===== src/rtl/gate_test_pkg.sv =====
// Shared definitions for the gate truth-table sequencer: FSM encoding,
// Gray stimulus order and reference truth tables for common 2-input gates.
package gate_test_pkg;

  typedef enum logic [1:0] {
    ST_IDLE   = 2'd0,
    ST_SETTLE = 2'd1,
    ST_SAMPLE = 2'd2,
    ST_DONE   = 2'd3
  } state_e;

  // Entry i is the {inp1,inp2} pair driven at step i: 00, 01, 11, 10.
  localparam logic [3:0][1:0] GRAY_TBL = {2'b10, 2'b11, 2'b01, 2'b00};

  // Bit index of each table is {inp1,inp2}.
  localparam logic [3:0] TT_AND  = 4'b1000;
  localparam logic [3:0] TT_OR   = 4'b1110;
  localparam logic [3:0] TT_XOR  = 4'b0110;
  localparam logic [3:0] TT_NAND = 4'b0111;

endpackage


===== src/rtl/gate_truth_sequencer_if.sv =====
// Control, stimulus and result signals between the truth-table sequencer
// and the block that starts runs and hosts the gate under test.
interface gate_truth_sequencer_if #(
    parameter int CNT_W = 4
);
    logic             start;
    logic [3:0]       expect_tt;
    logic             dut_out;
    logic             drv_inp1;
    logic             drv_inp2;
    logic             busy;
    logic             done;
    logic             pass;
    logic [CNT_W-1:0] err_count;
    logic [3:0]       fail_vec;

    modport master (
        output start, expect_tt, dut_out,
        input  drv_inp1, drv_inp2, busy, done, pass, err_count, fail_vec
    );

    modport slave (
        input  start, expect_tt, dut_out,
        output drv_inp1, drv_inp2, busy, done, pass, err_count, fail_vec
    );
endinterface


===== src/rtl/gate_truth_sequencer_settle_timer.sv =====
// Loadable down-counter that measures how long each input combination is held
// before the gate output is sampled.
module settle_timer #(
    parameter int W = 2
) (
    input  logic         clk,
    input  logic         rst,
    input  logic         load,
    input  logic [W-1:0] load_val,
    input  logic         dec,
    output logic         zero
);
    logic [W-1:0] cnt;

    // NOTE: registers are updated with <= so every flop samples pre-edge values.
    always_ff @(posedge clk or posedge rst) begin
        if (rst)
            cnt <= '0;
        else if (load)
            cnt <= load_val;
        else if (dec && cnt != '0)
            cnt <= cnt - W'(1);
    end

    assign zero = (cnt == '0);
endmodule


===== src/rtl/gate_truth_sequencer.sv =====
// Walks a 2-input gate through all four input pairs in Gray order, samples its
// output after a settle delay and scores it against an expected truth table.
module gate_truth_sequencer
    import gate_test_pkg::*;
#(
    parameter int SETTLE_CYCLES = 2,
    parameter int REPEAT        = 1,
    parameter int CNT_W         = 4
) (
    input logic                   clk,
    input logic                   rst,
    gate_truth_sequencer_if.slave bus
);
    localparam logic [1:0] S_IDLE   = ST_IDLE;
    localparam logic [1:0] S_SETTLE = ST_SETTLE;
    localparam logic [1:0] S_SAMPLE = ST_SAMPLE;
    localparam logic [1:0] S_DONE   = ST_DONE;

    localparam int              TW        = $clog2(SETTLE_CYCLES + 1);
    localparam int              PW        = (REPEAT > 1) ? $clog2(REPEAT) : 1;
    localparam logic [PW-1:0]   PASS_LAST = PW'(REPEAT - 1);
    localparam logic [CNT_W-1:0] ERR_MAX  = {CNT_W{1'b1}};

    logic [1:0]       state;
    logic [1:0]       step;
    logic [PW-1:0]    pass_idx;
    logic [1:0]       drv;
    logic [3:0]       tt_q;
    logic [CNT_W-1:0] err_q;
    logic [3:0]       fail_q;
    logic             pass_q;

    logic             accept;
    logic             last_sample;
    logic             mismatch;
    logic [CNT_W-1:0] err_next;
    logic             tmr_load;
    logic             tmr_zero;

    assign accept      = (state == S_IDLE) && bus.start;
    assign last_sample = (step == 2'd3) && (pass_idx == PASS_LAST);
    assign mismatch    = (bus.dut_out != tt_q[drv]);
    assign err_next    = (mismatch && err_q != ERR_MAX) ? err_q + CNT_W'(1) : err_q;
    assign tmr_load    = accept || ((state == S_SAMPLE) && !last_sample);

    settle_timer #(.W(TW)) u_timer (
        .clk      (clk),
        .rst      (rst),
        .load     (tmr_load),
        .load_val (TW'(SETTLE_CYCLES - 1)),
        .dec      (state == S_SETTLE),
        .zero     (tmr_zero)
    );

    always_ff @(posedge clk or posedge rst) begin
        if (rst) begin
            state    <= S_IDLE;
            step     <= '0;
            pass_idx <= '0;
            drv      <= '0;
            tt_q     <= '0;
            err_q    <= '0;
            fail_q   <= '0;
            pass_q   <= 1'b0;
        end else begin
            case (state)
                S_IDLE: begin
                    if (bus.start) begin
                        tt_q     <= bus.expect_tt;
                        err_q    <= '0;
                        fail_q   <= '0;
                        pass_q   <= 1'b0;
                        step     <= '0;
                        pass_idx <= '0;
                        drv      <= GRAY_TBL[0];
                        state    <= S_SETTLE;
                    end
                end
                S_SETTLE: begin
                    if (tmr_zero)
                        state <= S_SAMPLE;
                end
                S_SAMPLE: begin
                    err_q <= err_next;
                    if (mismatch)
                        fail_q[drv] <= 1'b1;
                    if (step != 2'd3) begin
                        step  <= step + 2'd1;
                        drv   <= GRAY_TBL[step + 2'd1];
                        state <= S_SETTLE;
                    end else if (pass_idx != PASS_LAST) begin
                        pass_idx <= pass_idx + PW'(1);
                        step     <= '0;
                        drv      <= GRAY_TBL[0];
                        state    <= S_SETTLE;
                    end else begin
                        // Verdict uses err_next so the final sample counts.
                        drv    <= GRAY_TBL[0];
                        pass_q <= (err_next == '0);
                        state  <= S_DONE;
                    end
                end
                S_DONE:  state <= S_IDLE;
                default: state <= S_IDLE;
            endcase
        end
    end

    assign bus.drv_inp1  = drv[1];
    assign bus.drv_inp2  = drv[0];
    assign bus.busy      = (state != S_IDLE);
    assign bus.done      = (state == S_DONE);
    assign bus.pass      = pass_q;
    assign bus.err_count = err_q;
    assign bus.fail_vec  = fail_q;
endmodule

===== src/flat_wrapper.sv =====
// flat-port wrapper written by rule: the top's interface ports become plain ports
module gate_truth_sequencer_flat import gate_test_pkg::*;
#(
    parameter int SETTLE_CYCLES = 2,
    parameter int REPEAT        = 1,
    parameter int CNT_W         = 4
)
  (clk, rst, bus_start, bus_expect_tt, bus_dut_out, bus_drv_inp1, bus_drv_inp2, bus_busy, bus_done, bus_pass, bus_err_count, bus_fail_vec);
  gate_truth_sequencer_if #(.CNT_W(CNT_W)) bus_i ();
  input logic clk;
  input logic rst;
  input wire logic [$bits(bus_i.start)-1:0] bus_start;
  input wire logic [$bits(bus_i.expect_tt)-1:0] bus_expect_tt;
  input wire logic [$bits(bus_i.dut_out)-1:0] bus_dut_out;
  output wire logic [$bits(bus_i.drv_inp1)-1:0] bus_drv_inp1;
  output wire logic [$bits(bus_i.drv_inp2)-1:0] bus_drv_inp2;
  output wire logic [$bits(bus_i.busy)-1:0] bus_busy;
  output wire logic [$bits(bus_i.done)-1:0] bus_done;
  output wire logic [$bits(bus_i.pass)-1:0] bus_pass;
  output wire logic [$bits(bus_i.err_count)-1:0] bus_err_count;
  output wire logic [$bits(bus_i.fail_vec)-1:0] bus_fail_vec;
  assign bus_i.start = bus_start;
  assign bus_i.expect_tt = bus_expect_tt;
  assign bus_i.dut_out = bus_dut_out;
  assign bus_drv_inp1 = bus_i.drv_inp1;
  assign bus_drv_inp2 = bus_i.drv_inp2;
  assign bus_busy = bus_i.busy;
  assign bus_done = bus_i.done;
  assign bus_pass = bus_i.pass;
  assign bus_err_count = bus_i.err_count;
  assign bus_fail_vec = bus_i.fail_vec;
  gate_truth_sequencer #(.SETTLE_CYCLES(SETTLE_CYCLES), .REPEAT(REPEAT), .CNT_W(CNT_W)) u_core (.clk(clk), .rst(rst), .bus(bus_i));
endmodule

===== config.mk =====
export PLATFORM = asap7
export DESIGN_NAME = gate_truth_sequencer_flat
export DESIGN_NICKNAME = d
export VERILOG_FILES = /design/src/rtl/gate_test_pkg.sv /design/src/rtl/gate_truth_sequencer_if.sv /design/src/rtl/gate_truth_sequencer_settle_timer.sv /design/src/rtl/gate_truth_sequencer.sv /design/src/flat_wrapper.sv
export SDC_FILE = /design/constraint.sdc
export NUM_CORES = 1
export LEC_CHECK = 0
export ABC_AREA = 1
export BUFFER_PORTS_ARGS = -buffer_cell BUFx2_ASAP7_75t_R
export CORE_AREA = 1 1 7.2 7.4
export CORNER = TC
export DETAILED_ROUTE_END_ITERATION = 10
export DIE_AREA = 0 0 8.2 8.4
export GPL_ROUTABILITY_DRIVEN = 0
export GPL_TIMING_DRIVEN = 1
export MAX_ROUTING_LAYER = M5
export PLACE_DENSITY_LB_ADDON = 0.1
export SLEW_MARGIN = 20
export SYNTH_ARGS = -nofsm -noshare
export SYNTH_HDL_FRONTEND = slang
export SYNTH_SLANG_ARGS = --single-unit

===== constraint.sdc =====
# times in ps, capacitances in fF
create_clock -name clk -period 235 [get_ports clk]
set_input_delay 11.75 -clock clk [delete_from_list [all_inputs] [get_ports clk]]
set_output_delay 11.75 -clock clk [all_outputs]
set_load 2 [all_outputs]

==> metrics.cfg, run 1 <==
[sta]
finalWorstSetupSlack_ps = -34.0
period_needed_ps = 269
rsz0062_at_grt = true
fmax_ghz = 3.72
slew_headroom_pct = 43.5
setup-violations-final = 9
period_share_pct = 114
drv_slew = 0
clock_skew_ps = 4.30
worst_slew_pin_slew_ps = 181
hold_violations = 0
fin_setup_tns_ps = -211

[run_status]
outcome = complete, but fails checks
failed_checks = negative setup slack

[cells_and_area]
nNetsFinal = 212
syn2layout_area_growth_pct = 35.4
drive_above_1_share_pct = 34.0
final_util_pct = 64.6
layout_commonest_cell = BUFx2
insertedDiodeCount = 0
final_cell_mix = BUFx2 (31), INVx1 (22), DFFASRHQNx1 (21), TIEHIx1 (21), BUFx3 (20)

[pwr]
switchingPower_uw = 233
p_per_area_mw_per_mm2 = 21200
power_frac_comb_pct = 58.5
internal_power_uw = 290
power_frac_seq_pct = 29.1
swShare_pct = 44.5
power.share.clock_pct = 12.4
power_leakage_uw = 0.0188
peakVddDrop_mv = 6.04

[route]
drtAntennaViolNets = 0
drtIter0Drc = 13
routed_wl_um = 331
vias = 1320
dr.pass1.iters = 2
routedWlPerCell_um = 1.33
remaining_drc_errors = 0
via_per_inst = 5.30

[yosys]
ys.flop_type = DFFASRHQNx1
synth-seq-cells = 21
synth-async-reset-ratio_pct = 100
syn_area_per_cell_um2 = 0.137
syn_inst = 133
synth-seq-area-share_pct = 43.7
synth_cell_types = 25
yosys_warnings = 1
synthTopCellsByArea = DFFASRHQNx1 (44%), NOR2x1 (8.2%), AO21x1 (5.8%)
synth_top_area_share_pct = 43.7
synth_top_area_cell = DFFASRHQNx1
synth_area_um2 = 18.2

[setup_path]
startpoint_type = flip-flop
path_class = reg2reg
worst_setup_path_end_kind = flip-flop
crit_fanout = 7
critPathArrivalTime_ps = 300
critPathRequiredTime_ps = 266

[die]
die_y_um = 8.40
rows = 23
initial_core_util_pct = 47.7
die_area_um2 = 68.9
die_x_um = 8.20
core_um2 = 38.2
io_pins = 21

[hold_path]
hold_class = in2async

[cts]
clockBufferDepth = 2
htreeDepth = 1
cts_tree = done
cts.sinks = 21
clock_latency_ps = 48
clkTransAtPathRegs_ps = 38
cts_buffers = 3
cts-root-buf = BUFx2

[placed_design]
portBuffers = 20
hpwl_um = 263

[global_routing]
grt_pass1_wl_um = 570
grt_max_degree = 22
track_usage_pct = 8.50
grt.overflow.total = 0
grt_pass1_vias = 1325

[flow_run]
maxCapViolations = 0

[cell type report]
| type | instances | area, um^2 |
|---|---|---|
| Tie cell | 21 | 0.919 |
| Clock buffer | 4 | 0.423 |
| Tap cell | 46 | 1.34 |
| Multi-Input combinational cell | 80 | 8.62 |
| Sequential cell | 21 | 7.96 |
| Inverter | 27 | 1.34 |
| Fill cell | 213 | 13.5 |
| Timing Repair Buffer | 50 | 4.08 |
[Yosys cell counts (2+ instances only)]
| master | number |
|---|---|
| INVx2 | 3 |
| OR3x1 | 7 |
| XOR2x2 | 2 |
| AO21x1 | 12 |
| AND2x2 | 2 |
| NOR3x1 | 3 |
| NOR2x2 | 2 |
| DFFASRHQNx1 | 21 |
| OAI21x1 | 8 |
| NAND2x1 | 9 |
| AOI21x1 | 9 |
| NOR2x1 | 17 |
| OAI22x1 | 2 |
| AND3x1 | 2 |
| BUFx3 | 2 |
| INVx1 | 23 |
[worst max-delay path, stage by stage (launching register included)]
cell	delay [ps]
DFFASRHQNx1	67
BUFx6f	28
INVx8	12
NOR2x2	10
OAI21x1	21
NAND3x1	24
NAND3x2	28
NOR2x1	17
XOR2x2	29
OAI21x1	12
[kinds of logic after synthesis]
group,Yosys count,share of synthesized area (%)
AOI/OAI and AO/OA,33,19.4
and+or+nand+nor,44,24.5
xor gates and xnor gates,3,2.72
buffers and inverters,31,9.44
other,1,0.240
DFF,21,43.7
[per-layer routing]
metal / global-route usage (%) / up-vias / routed length (um) / part of all wire (%)
M5: 3.17 / 0 / 20 / 6.0
M4: 1.92 / 17 / 16 / 4.8
M1: - / 534 / - / -
M7: - / - / 0 / 0
M3: 13.5 / 38 / 164 / 50
M2: 13.3 / 731 / 129 / 39
M6: - / 0 / 0 / 0
[flip-flops by register name, summed over array words and instances, names as in the netlist]
name                  count
u_core.state              2
u_core.drv                2
u_core.bus.pass           1
u_core.step               2
u_core.bus.fail_vec       4
u_core.u_timer.cnt        2
u_core.bus.err_count      4
u_core.tt_q               4
[path summary, 6_finish.rpt]
kind	to	slack [ps]	startpoint	depth (start not counted)
max	u_core.bus.err_count[1]	-34	u_core.drv[0]	9
min	u_core.bus.fail_vec[0]	2	rst	2
max reg2reg	u_core.bus.err_count[1]	-34	u_core.drv[0]	9
min reg2reg	u_core.bus.fail_vec[3]	56	u_core.bus.fail_vec[3]	1
max in group asynchronous	u_core.bus.err_count[0]	200	rst	2
min in group clk	u_core.tt_q[3]	10	bus_expect_tt[3]	4
[through the flow]
step                      area (um^2)  instances  power, uW  worst slack, ps  hold WS (ps)
final                            24.7        249        523            -34.0          2.28
after global routing             24.7        249        544            -41.2          4.75
after CTS                        24.7        249        525            -31.4          2.65
after detailed placement         23.5        236        451            -31.7          36.6
after global placement           23.5        236        448            -25.7          36.3
after floorplan                  19.1        153        377            -24.6          19.7
[power by group through the flow]
| stage | sequential [uW] | clock [uW] | combinational, uW |
|---|---|---|---|
| final | 152 | 64.8 | 306 |
| after global routing | 155 | 69.2 | 320 |
| after CTS | 152 | 66.0 | 307 |
| after detailed placement | 154 | 0 | 298 |
| after global placement | 154 | 0 | 294 |
| after floorplan | 152 | 0 | 225 |
[timing repair]
item / CTS / global route
setup endpoints to repair: 9 / 9
pin swaps: 8 / 3
gates resized for setup: 2 / 0
endpoints found under the hold margin: 4 / 0
setup buffers: 1 / 0
hold buffers: 8 / 0
Note: power is estimated with default switching activity, not from simulation.
==> inputs of run 2 (changes only) <==
==> constraint.sdc (replaced) <==
# times in ps, capacitances in fF
create_clock -name clk -period 235 [get_ports clk]
set_input_delay 23.5 -clock clk [delete_from_list [all_inputs] [get_ports clk]]
set_output_delay 23.5 -clock clk [all_outputs]
set_load 2 [all_outputs]
==> metrics.cfg, run 2 (synthesis results as in run 1) <==
[die]
core_um2 = 38.2  ; unchanged
die_y_um = 8.40  ; unchanged
die_x_um = 8.20  ; unchanged
initial_core_util_pct = 47.7  ; unchanged
rows = 23  ; unchanged
io_pins = 21  ; unchanged
die_area_um2 = 68.9  ; unchanged

[setup_path]
crit_family = simple AND/OR/NAND/NOR gates
critPathRequiredTime_ps = 266  ; about the same
max_stage_delay_ps = 66  ; about the same
slowest_stage = DFFASRHQNx1
path_class = reg2reg
startpoint_type = flip-flop
crit_buf_inv = 2  ; unchanged
crit_fanout = 7  ; unchanged
cp_cell_sequence = BUFx6f -> INVx8 -> NOR2x2 -> OAI21x1 -> NAND3x1 -> NAND3x2 -> NOR2x1 -> XOR2x2 -> OAI21x1
critPathArrivalTime_ps = 298  ; -2 ps
worst_path_most_repeated_cell = OAI21x1
worst_setup_path_end_kind = flip-flop

[flow_run]
maxCapViolations = 0  ; unchanged

[route]
wl_m3_um = 161  ; -1.8%
drtAntennaViolNets = 0  ; unchanged
via_per_inst = 5.29  ; -0.29%
remaining_drc_errors = 0  ; unchanged
dr.pass1.iters = 2  ; unchanged
routedWlPerCell_um = 1.32  ; -0.52%
vias = 1295  ; -1.9%
wl_m4_um = 16  ; unchanged
drt-m2-wl_um = 128  ; -0.78%
drtIter0Drc = 15  ; +2
routed_wl_um = 324  ; -2.1%

[sta]
finalWorstSetupSlack_ps = -32.0  ; +1.94 ps
drv_slew = 0  ; unchanged
period_share_pct = 114  ; -0.82 points
worst_slew_pin_slew_ps = 179  ; -1.67 ps
fmax_ghz = 3.74  ; +0.73%
slew_headroom_pct = 44.1  ; +0.52 points
period_needed_ps = 267  ; -1.94 ps
fin_setup_tns_ps = -202  ; +8.70 ps
clock_skew_ps = 4.08  ; -0.225 ps
rsz0062_at_grt = true
hold_violations = 0  ; unchanged
setup-violations-final = 9  ; unchanged

[cts]
cts_buffers = 3  ; unchanged
htreeDepth = 1  ; unchanged
clockBufferDepth = 2  ; unchanged
clkTransAtPathRegs_ps = 38  ; about the same
clock_latency_ps = 48  ; about the same
cts.sinks = 21  ; unchanged
cts_tree = done
cts-root-buf = BUFx2

[global_routing]
grt.overflow.total = 0  ; unchanged
grt_pass1_vias = 1307  ; -1.4%
grt_max_degree = 22  ; unchanged
track_usage_pct = 8.33  ; -0.17 points
grt_pass1_wl_um = 558  ; -2.1%

[pwr]
peakVddDrop_mv = 6.21  ; +2.9%
power_leakage_uw = 0.0185  ; -1.5%
p_per_area_mw_per_mm2 = 21400  ; +0.79%

[placed_design]
portBuffers = 20  ; unchanged
place_ws_ps = -31.7  ; unchanged
hpwl_um = 263  ; unchanged
place_inst = 236  ; unchanged

[cells_and_area]
fin_cells = 245  ; -1.6%
final_cell_mix = BUFx2 (27), INVx1 (22), DFFASRHQNx1 (21), TIEHIx1 (21), BUFx3 (20)
insertedDiodeCount = 0  ; unchanged
nNetsFinal = 208  ; -1.9%
final_util_pct = 63.8  ; -0.76 points
drive_above_1_share_pct = 32.7  ; -1.3 points
layout_commonest_cell = BUFx2
syn2layout_area_growth_pct = 33.8

[run_status]
failed_checks = negative setup slack
outcome = complete, but fails checks

[hold_path]
hold_class = in2reg

run 2: changes by cell type in the layout (fill, tap and decap cells not counted):
| cell | previous run | this run |
|---|---|---|
| BUFx2 | 31 | 27 |
run 2: power by group:
part | total, uW | leakage [uW] | switching [uW] | internal (uW)
combinational | 304 | 0.0148 | 169 | 135
sequential | 152 | 0.00324 | 28.3 | 124
clock | 64.6 | 0.000512 | 33.6 | 31.0
run 2: final cells by class:
| cell class | instances | area (um^2) |
|---|---|---|
| tie cells | 21 | 0.919 |
| fillers | 215 | 13.8 |
| multi-input cells | 80 | 8.62 |
| clock buffers | 4 | 0.423 |
| inverters | 27 | 1.34 |
| well taps | 46 | 1.34 |
| flip-flops and latches | 21 | 7.96 |
| repair buffers | 46 | 3.79 |
run 2: path summary, 6_finish.rpt:
kind / start / end / slack [ps] / cells past startpoint
max: u_core.drv[0] / u_core.bus.err_count[1] / -32 / 9
min reg2reg: u_core.bus.fail_vec[3] / u_core.bus.fail_vec[3] / 56 / 1
max reg2reg: u_core.drv[0] / u_core.bus.err_count[1] / -32 / 9
min: bus_expect_tt[3] / u_core.tt_q[3] / 5 / 3
max in group asynchronous: rst / u_core.bus.err_count[0] / 189 / 2
min in group asynchronous: rst / u_core.bus.fail_vec[0] / 14 / 2
run 2: layer usage:
metal | vias to the layer above | GRT usage [%] | part of all wire [%]
M2 | 713 | 13.2 | 40
M1 | 526 | - | -
M6 | 0 | - | 0
M7 | - | - | 0
M5 | 0 | 2.91 | 5.6
M4 | 17 | 1.86 | 4.9
M3 | 39 | 13.2 | 50
run 2: repair_timing:
action                                  4_1_cts  5_1_grt
pin swaps                                     8        3
hold endpoints to repair                      4        0
endpoints found under the setup margin        9        9
hold buffers                                  4        0
setup buffers                                 1        0
gates resized for setup                       2        0
run 2: worst register-to-register path: stages, from the launching register on:
cell	delay [ps]
DFFASRHQNx1	66
BUFx6f	28
INVx8	13
NOR2x2	10
OAI21x1	22
NAND3x1	24
NAND3x2	28
NOR2x1	18
XOR2x2	29
OAI21x1	12
run 2: stage by stage:
stage               hold slack [ps]  power (uW)  instance area (um^2)
floorplan                      31.4         377                  19.1
global placement               48.0         448                  23.5
detailed placement             48.3         451                  23.5
CTS                            3.41         524                  24.4
global route                  0.522         542                  24.4
finish                         4.69         521                  24.4
